==> src/rtl/dtc_pkg.sv <==
`default_nettype none
// +----------------------------------------------------------------------------+
// | Module   : dtc_pkg                                                         |
// | Brief    : Shared types and constants for the decision-tree vote stages.   |
// | Revision : 1.0                                                             |
// +----------------------------------------------------------------------------+
package dtc_pkg;

  typedef logic [1:0] dtc_class_t;

  localparam int DTC_NUM_CLASSES = 4;

  typedef enum logic [0:0] {
    ACCUM  = 1'b0,
    REPORT = 1'b1
  } dtc_vote_state_e;

  // Counter width able to hold the value n (0..n inclusive).
  function automatic int dtc_cnt_width(input int n);
    return $clog2(n + 1);
  endfunction

endpackage
`default_nettype wire

==> src/rtl/dtc_argmax4.sv <==
`default_nettype none
// +----------------------------------------------------------------------------+
// | Module   : dtc_argmax4                                                     |
// | Brief    : Combinational 4-way argmax, lowest index wins ties, tie flag.   |
// | Revision : 1.0                                                             |
// +----------------------------------------------------------------------------+
module dtc_argmax4
  import dtc_pkg::*;
#(
  parameter int CNT_W = 5
) (
  input  logic [CNT_W-1:0] cnt0,
  input  logic [CNT_W-1:0] cnt1,
  input  logic [CNT_W-1:0] cnt2,
  input  logic [CNT_W-1:0] cnt3,
  output logic [1:0]       win_idx,
  output logic [CNT_W-1:0] win_cnt,
  output logic             win_tie
);

  logic [CNT_W-1:0] w_cnt [DTC_NUM_CLASSES];

  assign w_cnt[0] = cnt0;
  assign w_cnt[1] = cnt1;
  assign w_cnt[2] = cnt2;
  assign w_cnt[3] = cnt3;

  // Strict greater-than keeps the earliest (lowest) index on equal counts.
  always_comb begin
    win_idx = 2'd0;
    win_cnt = w_cnt[0];
    for (int k = 1; k < DTC_NUM_CLASSES; k++) begin
      if (w_cnt[k] > win_cnt) begin
        win_idx = 2'(k);
        win_cnt = w_cnt[k];
      end
    end
  end

  always_comb begin
    win_tie = 1'b0;
    for (int k = 0; k < DTC_NUM_CLASSES; k++) begin
      if ((2'(k) != win_idx) && (w_cnt[k] == win_cnt)) begin
        win_tie = 1'b1;
      end
    end
  end

endmodule
`default_nettype wire

==> src/rtl/dtc_vote_accum.sv <==
`default_nettype none
// +----------------------------------------------------------------------------+
// | Module   : dtc_vote_accum                                                  |
// | Brief    : Windowed majority vote over classifier predictions.             |
// | Revision : 1.0                                                             |
// +----------------------------------------------------------------------------+
module dtc_vote_accum
  import dtc_pkg::*;
#(
  parameter  int WINDOW = 16,
  localparam int CNT_W  = $clog2(WINDOW + 1)
) (
  input  logic             clk,
  input  logic             rst_n,
  input  logic             clear,
  input  logic             in_valid,
  output logic             in_ready,
  input  logic [1:0]       in_class,
  output logic             out_valid,
  input  logic             out_ready,
  output logic [1:0]       out_class,
  output logic [CNT_W-1:0] out_count,
  output logic             out_tie
);

  dtc_vote_state_e  r_state;
  dtc_vote_state_e  w_state_nxt;

  logic [CNT_W-1:0] r_vote     [DTC_NUM_CLASSES];
  logic [CNT_W-1:0] w_vote_nxt [DTC_NUM_CLASSES];
  logic [CNT_W-1:0] r_samples;

  logic             w_accept;
  logic             w_last;
  logic             w_flush;

  logic [1:0]       w_win_idx;
  logic [CNT_W-1:0] w_win_cnt;
  logic             w_win_tie;

  logic [1:0]       r_out_class;
  logic [CNT_W-1:0] r_out_count;
  logic             r_out_tie;

  // clear outranks both the input accept and the output handshake.
  assign w_accept = in_valid && !clear && (r_state == ACCUM);
  assign w_last   = (r_samples == CNT_W'(WINDOW - 1));
  assign w_flush  = clear || ((r_state == REPORT) && out_ready);

  always_ff @(posedge clk or negedge rst_n) begin
    if (!rst_n) begin
      r_state <= ACCUM;
    end else begin
      r_state <= w_state_nxt;
    end
  end

  always_comb begin
    w_state_nxt = r_state;
    in_ready    = 1'b0;
    out_valid   = 1'b0;
    case (r_state)
      ACCUM: begin
        in_ready = rst_n;
        if (!clear && w_accept && w_last) begin
          w_state_nxt = REPORT;
        end
      end
      REPORT: begin
        out_valid = 1'b1;
        if (clear || out_ready) begin
          w_state_nxt = ACCUM;
        end
      end
      default: begin
        w_state_nxt = ACCUM;
      end
    endcase
  end

  // in_class only influences the sum when the sample is actually accepted.
  always_comb begin
    for (int k = 0; k < DTC_NUM_CLASSES; k++) begin
      w_vote_nxt[k] = r_vote[k] + CNT_W'(w_accept && (in_class == 2'(k)));
    end
  end

  always_ff @(posedge clk or negedge rst_n) begin
    if (!rst_n) begin
      for (int k = 0; k < DTC_NUM_CLASSES; k++) begin
        r_vote[k] <= '0;
      end
      r_samples <= '0;
    end else if (w_flush) begin
      for (int k = 0; k < DTC_NUM_CLASSES; k++) begin
        r_vote[k] <= '0;
      end
      r_samples <= '0;
    end else if (w_accept) begin
      for (int k = 0; k < DTC_NUM_CLASSES; k++) begin
        r_vote[k] <= w_vote_nxt[k];
      end
      r_samples <= r_samples + CNT_W'(1);
    end
  end

  // Argmax sees the counts including the sample that closes the window.
  dtc_argmax4 #(
    .CNT_W (CNT_W)
  ) u_argmax (
    .cnt0    (w_vote_nxt[0]),
    .cnt1    (w_vote_nxt[1]),
    .cnt2    (w_vote_nxt[2]),
    .cnt3    (w_vote_nxt[3]),
    .win_idx (w_win_idx),
    .win_cnt (w_win_cnt),
    .win_tie (w_win_tie)
  );

  always_ff @(posedge clk or negedge rst_n) begin
    if (!rst_n) begin
      r_out_class <= '0;
      r_out_count <= '0;
      r_out_tie   <= 1'b0;
    end else if (w_accept && w_last) begin
      r_out_class <= w_win_idx;
      r_out_count <= w_win_cnt;
      r_out_tie   <= w_win_tie;
    end
  end

  assign out_class = r_out_class;
  assign out_count = r_out_count;
  assign out_tie   = r_out_tie;

endmodule
`default_nettype wire

==> config.mk <==
export PLATFORM = asap7
export DESIGN_NAME = dtc_vote_accum
export DESIGN_NICKNAME = d
export VERILOG_FILES = /design/src/rtl/dtc_pkg.sv /design/src/rtl/dtc_argmax4.sv /design/src/rtl/dtc_vote_accum.sv
export SDC_FILE = /design/constraint.sdc
export NUM_CORES = 1
export LEC_CHECK = 0
export BUFFER_PORTS_ARGS = -buffer_cell BUFx4_ASAP7_75t_R
export CAP_MARGIN = 10
export CORE_ASPECT_RATIO = 0.7
export CORE_MARGIN = 1
export CORE_UTILIZATION = 45
export CORNER = TC
export CTS_BUF_LIST = BUFx8_ASAP7_75t_R
export DETAILED_ROUTE_END_ITERATION = 10
export GPL_ROUTABILITY_DRIVEN = 0
export PLACE_DENSITY_LB_ADDON = 0.2
export SETUP_SLACK_MARGIN = 40.0
export SLEW_MARGIN = 20
export SYNTH_ARGS = -nofsm -noshare
export SYNTH_HDL_FRONTEND = slang
export SYNTH_HIERARCHICAL = 1
export SYNTH_MINIMUM_KEEP_SIZE = 0
export SYNTH_SLANG_ARGS = --single-unit
==> constraint.sdc <==
# times in ps, capacitances in fF
create_clock -name clk -period 750 [get_ports clk]
set_clock_uncertainty 5 [all_clocks]
set_input_delay 75 -clock clk [delete_from_list [all_inputs] [get_ports clk]]
set_output_delay 75 -clock clk [all_outputs]
set_load 1 [all_outputs]
==> results.sh, run 1 <==
export IMPL_synth_compound_area_share_pct=22.0
export IMPL_worst_r2r_setup_slack_ps=14
export IMPL_critical_path_startpoint_type="register"
export IMPL_crit_path_cell_trace="NAND2x2, OR5x1, OR4x1, XNOR2x1, INVx4, AO22x2, OR3x2, AO222x2, AND5x2, AND3x4, OR5x1, AND4x1, OA211x2, OR4x1, OAI21x1, XNOR2x2, AND4x1, AO221x2, AND3x1, AO21x1"
export IMPL_die_height_um=10.3
export IMPL_starting_density_pct=46.2
export IMPL_reg2regPathDepth=20
export IMPL_dieArea_um2=141
export IMPL_worstSetupEndpointType="register"
export IMPL_synth_main_ff_cell="DFFASRHQNx1"
export IMPL_synth_top_cell_by_area="DFFASRHQNx1"
export IMPL_gr_usage_all_layers_pct=8.25
export IMPL_route_vias_total=3488
export IMPL_fmaxAchievable_mhz=1360
export IMPL_total_buffers_and_inverters_traversed_by_the_critical_path=1
export IMPL_finalMaxSlewViolations=0
export IMPL_utilization_pct=54.8
export IMPL_synth_xor_area_share_pct=9.58
export IMPL_synth_cells=347
export IMPL_cp_slowest_stage_delay_ps=74
export IMPL_route_detailed_wl_per_inst_um=1.90
export IMPL_max_capacitance_violation_count=0
export IMPL_via_per_inst=7.21
export IMPL_ys_seq_area_share_pct=29.4
export IMPL_final_period_minus_worst_setup_slack_ps=736
export IMPL_power_density_nw_per_um2=3510
export IMPL_report_power_total_mw=0.183
export IMPL_critical_path_slowest_cell="DFFASRHQNx1"
export IMPL_regToRegStartpoint="r_state"
export IMPL_synthAdderAreaFrac_pct=0.333
export IMPL_ctsRootBufferMaster="BUFx8"
export IMPL_first_pass_grt_wire_length_um=1490
export IMPL_port_buffers=16
export IMPL_floorplan_rows=30
export IMPL_grt_pass1_vias=3091
export IMPL_grt_start_max_net_pins=36
export IMPL_yosysUniqueCellTypes=46
export IMPL_iteration_0_drc_count_of_the_detailed_router=85
export IMPL_worstSkewPairLatency_ps=48
export IMPL_post_route_period_util_pct=98.2
export IMPL_unrepaired_setup_endpoints_after_global_routing="yes"
export IMPL_async_reset_ff_share_pct=100
export IMPL_run_status="completed"
export IMPL_cp_max_fo=7
export IMPL_crit_arrival_ps=762
export IMPL_clock_tree_htree_level_count=2
export IMPL_routed_wl_um=918
export IMPL_drive_gt1_share_pct=36.1
export IMPL_drcViolationCount=0
export IMPL_cts_num_sinks=34
export IMPL_floorplan_io_pins=17
export IMPL_most_frequent_standard_cell_in_the_layout_excluding_fill_and_tap_cells="INVx1"
export IMPL_worst_ir_drop_vdd_mv=0.871
export IMPL_ctsLongestPathBuffers=2
export IMPL_min_delay_path_class="in2async"
export IMPL_timing_worst_slew_pin_value_ps=95.4
export IMPL_post_synth_main_area_contributors="DFFASRHQNx1 29%, XNOR2x2 7.3%, AO21x1 5.8%"
export IMPL_synthesized_area_fraction_occupied_by_and_or_nand_nor_cells_pct=30.5
export IMPL_core_um2=94.9
export IMPL_syn_area_um2=43.8
export IMPL_cts_tree="done"
export IMPL_number_of_iterations_in_the_first_detailed_routing_pass=4
export IMPL_largest_family_of_logic_cells_by_synthesized_area="simple AND/OR/NAND/NOR gates"
export IMPL_cts_buffers_inserted=5
export IMPL_syn_to_final_growth_pct=18.8
export IMPL_clkTransAtPathRegs_ps=15
export IMPL_synth_seq_cells=34
export IMPL_finalHoldViolCount=0
export IMPL_required_ps=775
export IMPL_synthesis_yosys_warnings=33
export IMPL_setup_viol=0
export IMPL_chipWidth_um=13.8
export IMPL_timing_critical_path_max_delay_family="simple AND/OR/NAND/NOR gates"
export IMPL_worstReg2RegEnd="out_tie"
export IMPL_hold_buffers=0
export IMPL_worstSetupPathType="reg2reg"
export IMPL_antenna_cells_inserted=0
export IMPL_post_dp_hpwl_um=717
export IMPL_layout_cells_most_common_list="42 x INVx1, 34 x DFFASRHQNx1, 34 x TIEHIx1, 34 x BUFx3, 27 x AO21x1"
export IMPL_grt_overflow=0
export IMPL_layout_nets=431
export IMPL_static_leakage_power_nw=47.5
export IMPL_slew_headroom_pct=70.2
export IMPL_avgSynthCellArea_um2=0.126
export IMPL_drtAntennaViolNets=0
export IMPL_synthDominantCellAreaShare_pct=29.4
## how the worst max path moves through the flow
stage                start  endpoint  cells after the start
2_1_floorplan      r_state   out_tie                     24
3_3_place_gp   in_class[0]   out_tie                     20
3_5_place_dp   in_class[0]   out_tie                     21
4_1_cts            r_state   out_tie                     20
5_1_grt            r_state   out_tie                     20
6_report           r_state   out_tie                     20
## final cells by class
cell class | instances | area (µm²)
Clock buffer | 6 | 1.05
Clock inverter | 1 | 0.0729
Fill cell | 518 | 42.9
Inverter | 45 | 2.06
Multi-Input combinational cell | 251 | 27.7
Sequential cell | 34 | 12.9
Tap cell | 60 | 1.75
Tie cell | 34 | 1.49
Timing Repair Buffer | 53 | 5.04
## sequential cells by signal, summed over array words and instances (netlist names)
register,cells
out_class,2
r_state,1
out_count,5
r_vote,20
out_tie,1
r_samples,5
## cell usage after synthesis (all sizes together) (2+ instances only)
master      n
AO32        5
OA21       13
AOI22       6
XNOR2      22
XOR2        4
AO221       2
AO21       29
OR4        14
AND4        5
AND2       25
INV        45
OAI21      14
NOR3        3
AO22        3
OR2        10
OA211       3
AOI211      2
AND5        6
BUF        16
AOI21       4
NAND2      17
OR5         8
DFFASRHQN  34
OR3        24
AND3       17
NOR2        8
## layer usage
metal	up-vias	global-route usage [%]	wire length (µm)
M7	-	0	0
M6	0	0	0
M5	0	1.80	15
M4	17	2.08	80
M3	195	15.9	437
M2	1932	20.2	383
M1	1344	-	-
## power by group
| part | switching, mW | total (mW) | internal [mW] |
|---|---|---|---|
| clock network | 0.0195 | 0.0472 | 0.0276 |
| logic | 0.0477 | 0.0987 | 0.0510 |
| registers | 0.00265 | 0.0368 | 0.0342 |
| total | 0.0698 | 0.183 | 0.113 |
## repair_timing
item                                    in CTS  in global routing
setup buffers                                1                  3
gates resized for setup                      2                  1
endpoints found under the setup margin       1                  1
pin swaps                                    2                  2
cloned                                       0                  0
## per-stage QoR
step	hold slack (ps)	TNS, ps	worst slack (ps)	cells	cell area (µm²)
floorplan	48.8	-17.6	-17.6	380	45.6
global placement	61.6	-1.01	-1.01	473	50.5
detailed placement	61.9	-7.81	-7.81	473	50.5
CTS	37.4	0	11.3	481	51.8
global route	37.1	-0.0133	-0.0133	484	52.0
finish	36.0	0	13.6	484	52.0
## cells by family after synthesis
family | after synthesis
buffers and inverters | 61
other | 1
AO/OA/AOI/OAI | 86
AND/OR/NAND/NOR | 138
flip-flops | 34
adder cells (fa/ha/maj) | 1
XOR/XNOR | 26
Power figures use the tool's default switching activity.
==> run 2: changes to the inputs <==
CELL_PAD_IN_SITES_DETAIL_PLACEMENT = 1   (was unset)
CELL_PAD_IN_SITES_GLOBAL_PLACEMENT = 2   (was unset)
CORE_UTILIZATION = 38   (was 45)
SKIP_LAST_GASP = 1   (was unset)
TNS_END_PERCENT = 100   (was unset)
==> results.sh, run 2 (synthesis gave the netlist of run 1 again) <==
export IMPL_run_status="completed"
export IMPL_grt_pass1_vias=3290
export IMPL_worstSetupPathType="reg2reg"
export IMPL_worst_ir_drop_vdd_mv=0.869
export IMPL_hold_buffers=0
export IMPL_floorplan_rows=32
export IMPL_required_ps=776
export IMPL_drtAntennaViolNets=0
export IMPL_floorplan_io_pins=17
export IMPL_grt_overflow=0
export IMPL_setup_worst_path_end="out_tie"
export IMPL_unrepaired_setup_endpoints_after_global_routing="yes"
export IMPL_chipWidth_um=14.8
export IMPL_cts_tree="done"
export IMPL_gr_usage_all_layers_pct=8.22
export IMPL_final_seq_area_um2=12.9
export IMPL_post_dp_hpwl_um=862
export IMPL_slew_headroom_pct=70.2
export IMPL_syn_to_final_growth_pct=23.8
export IMPL_finalHoldViolCount=0
export IMPL_post_route_period_util_pct=96.5
export IMPL_final_total_negative_setup_slack_ps=0
export IMPL_die_height_um=11.0
export IMPL_dieArea_um2=163
export IMPL_ctsLongestPathBuffers=2
export IMPL_layout_cells_most_common_list="54 x BUFx3, 42 x INVx1, 34 x DFFASRHQNx1, 34 x TIEHIx1, 27 x AO21x1"
export IMPL_regMostFlops="r_vote"
export IMPL_timing_worst_slew_pin_value_ps=95.4
export IMPL_starting_density_pct=39.6
export IMPL_drive_gt1_share_pct=39.3
export IMPL_worstSkewPairLatency_ps=48
export IMPL_crit_arrival_ps=750
export IMPL_grt_start_max_net_pins=36
export IMPL_static_leakage_power_nw=51.2
export IMPL_number_of_iterations_in_the_first_detailed_routing_pass=2
export IMPL_clkTransAtPathRegs_ps=15
export IMPL_cp_max_fo=7
export IMPL_critPathLaunch="r_state"
export IMPL_critical_path_startpoint_type="register"
export IMPL_report_power_total_mw=0.197
export IMPL_multi_input_comb_area_um2=27.9
export IMPL_drcViolationCount=0
export IMPL_layout_nets=452
export IMPL_worstSetupEndpointType="register"
export IMPL_power_density_nw_per_um2=3640
export IMPL_timing_hold_ws_ps=34.3
export IMPL_worst_r2r_setup_slack_ps=27
export IMPL_ctsRootBufferMaster="BUFx8"
export IMPL_most_frequent_standard_cell_in_the_layout_excluding_fill_and_tap_cells="BUFx3"
export IMPL_finalMaxSlewViolations=0
export IMPL_clock_tree_htree_level_count=2
export IMPL_final_period_minus_worst_setup_slack_ps=723
export IMPL_first_pass_grt_wire_length_um=1720
export IMPL_max_capacitance_violation_count=0
export IMPL_route_detailed_wl_per_inst_um=2.17
export IMPL_reg2regPathDepth=21
export IMPL_routed_wl_um=1110
export IMPL_cts_num_sinks=34
export IMPL_min_delay_path_class="in2async"
export IMPL_via_per_inst=7.15
export IMPL_fmaxAchievable_mhz=1380
export IMPL_iteration_0_drc_count_of_the_detailed_router=46
export IMPL_port_buffers=16
export IMPL_antenna_cells_inserted=0
export IMPL_final_fill_count=766
export IMPL_setup_viol=0
export IMPL_route_vias_total=3638
export IMPL_cts_buffers_inserted=5
export IMPL_worstReg2RegEnd="out_tie"
export IMPL_regToRegStartpoint="r_state"
export IMPL_core_um2=111
export IMPL_largest_register_ff_count=20
run 2: cell types whose count changed in the layout (fill, tap and decap cells not counted), sizes merged:
| cell | before | now |
|---|---|---|
| BUF | 59 | 80 |
run 2: how the worst min path moves through the flow:
| stage | end | slack, ps | cells after the start |
|---|---|---|---|
| 2_1_floorplan | out_class[0] | 49 | 0 |
| 3_5_place_dp | r_vote[3] | 62 | 1 |
| 6_report | out_count[2] | 34 | 1 |
| 4_1_cts | out_count[2] | 37 | 1 |
| 3_3_place_gp | r_vote[3] | 61 | 1 |
| 5_1_grt | out_class[0] | 36 | 1 |
run 2: final cells by class:
cell class,instances,area share [%]
Timing Repair Buffer,74,12.8
Inverter,45,3.79
Clock inverter,1,0.134
Multi-Input combinational cell,251,51.4
Tie cell,34,2.74
Tap cell,64,3.44
Sequential cell,34,23.8
Clock buffer,6,1.94
run 2: where the power goes:
part / switching (mW) / total (mW) / internal, mW / leakage (nW)
sequential: 0.00287 / 0.0371 / 0.0342 / 4.86
combinational: 0.0524 / 0.113 / 0.0607 / 44.8
clock: 0.0194 / 0.0470 / 0.0276 / 1.51
total: 0.0746 / 0.197 / 0.123 / 51.2
run 2: worst max-delay path: stages, from the launching register on:
cell and delay [ps]:
DFFASRHQNx1 68, NAND2x2 14, OR5x1 48, OR4x1 40, XNOR2x1 24, INVx4 14
AO22x2 33, OR3x2 44, AO222x2 47, AND5x2 26, AND3x4 29, BUFx3 21
OR3x1 32, AND5x1 26, OA211x2 42, OA21x2 29, AO21x2 31, XNOR2x2 30
AND4x1 28, AO221x2 29, AND3x1 24, AO21x1 16
run 2: repair_timing:
action                     CTS  global route
setup endpoints to repair    1             1
setup buffers                9             1
pin swaps                    7             2
resized for setup            4             0
cloned                       0             0
run 2: metal layers:
layer / up-vias / wire length [µm] / share of wire, % / GRT usage (%)
M7: - / 0 / 0 / 0
M6: 0 / 0 / 0 / 0
M5: 0 / 16 / 1.4 / 1.45
M4: 18 / 104 / 9.4 / 1.97
M3: 189 / 474 / 43 / 14.5
M2: 2046 / 509 / 46 / 22.2
M1: 1385 / - / - / -
run 2: per-stage QoR:
stage	std cells	utilization, %	area [µm²]	worst slack (ps)
final	509	49.0	54.2	26.5
after global routing	509	49.0	54.2	9.57
after CTS	508	49.0	54.1	25.8
after detailed placement	492	47.0	51.9	-7.88
after global placement	492	47.0	51.9	-7.54
after floorplan	380	-	45.6	-17.6
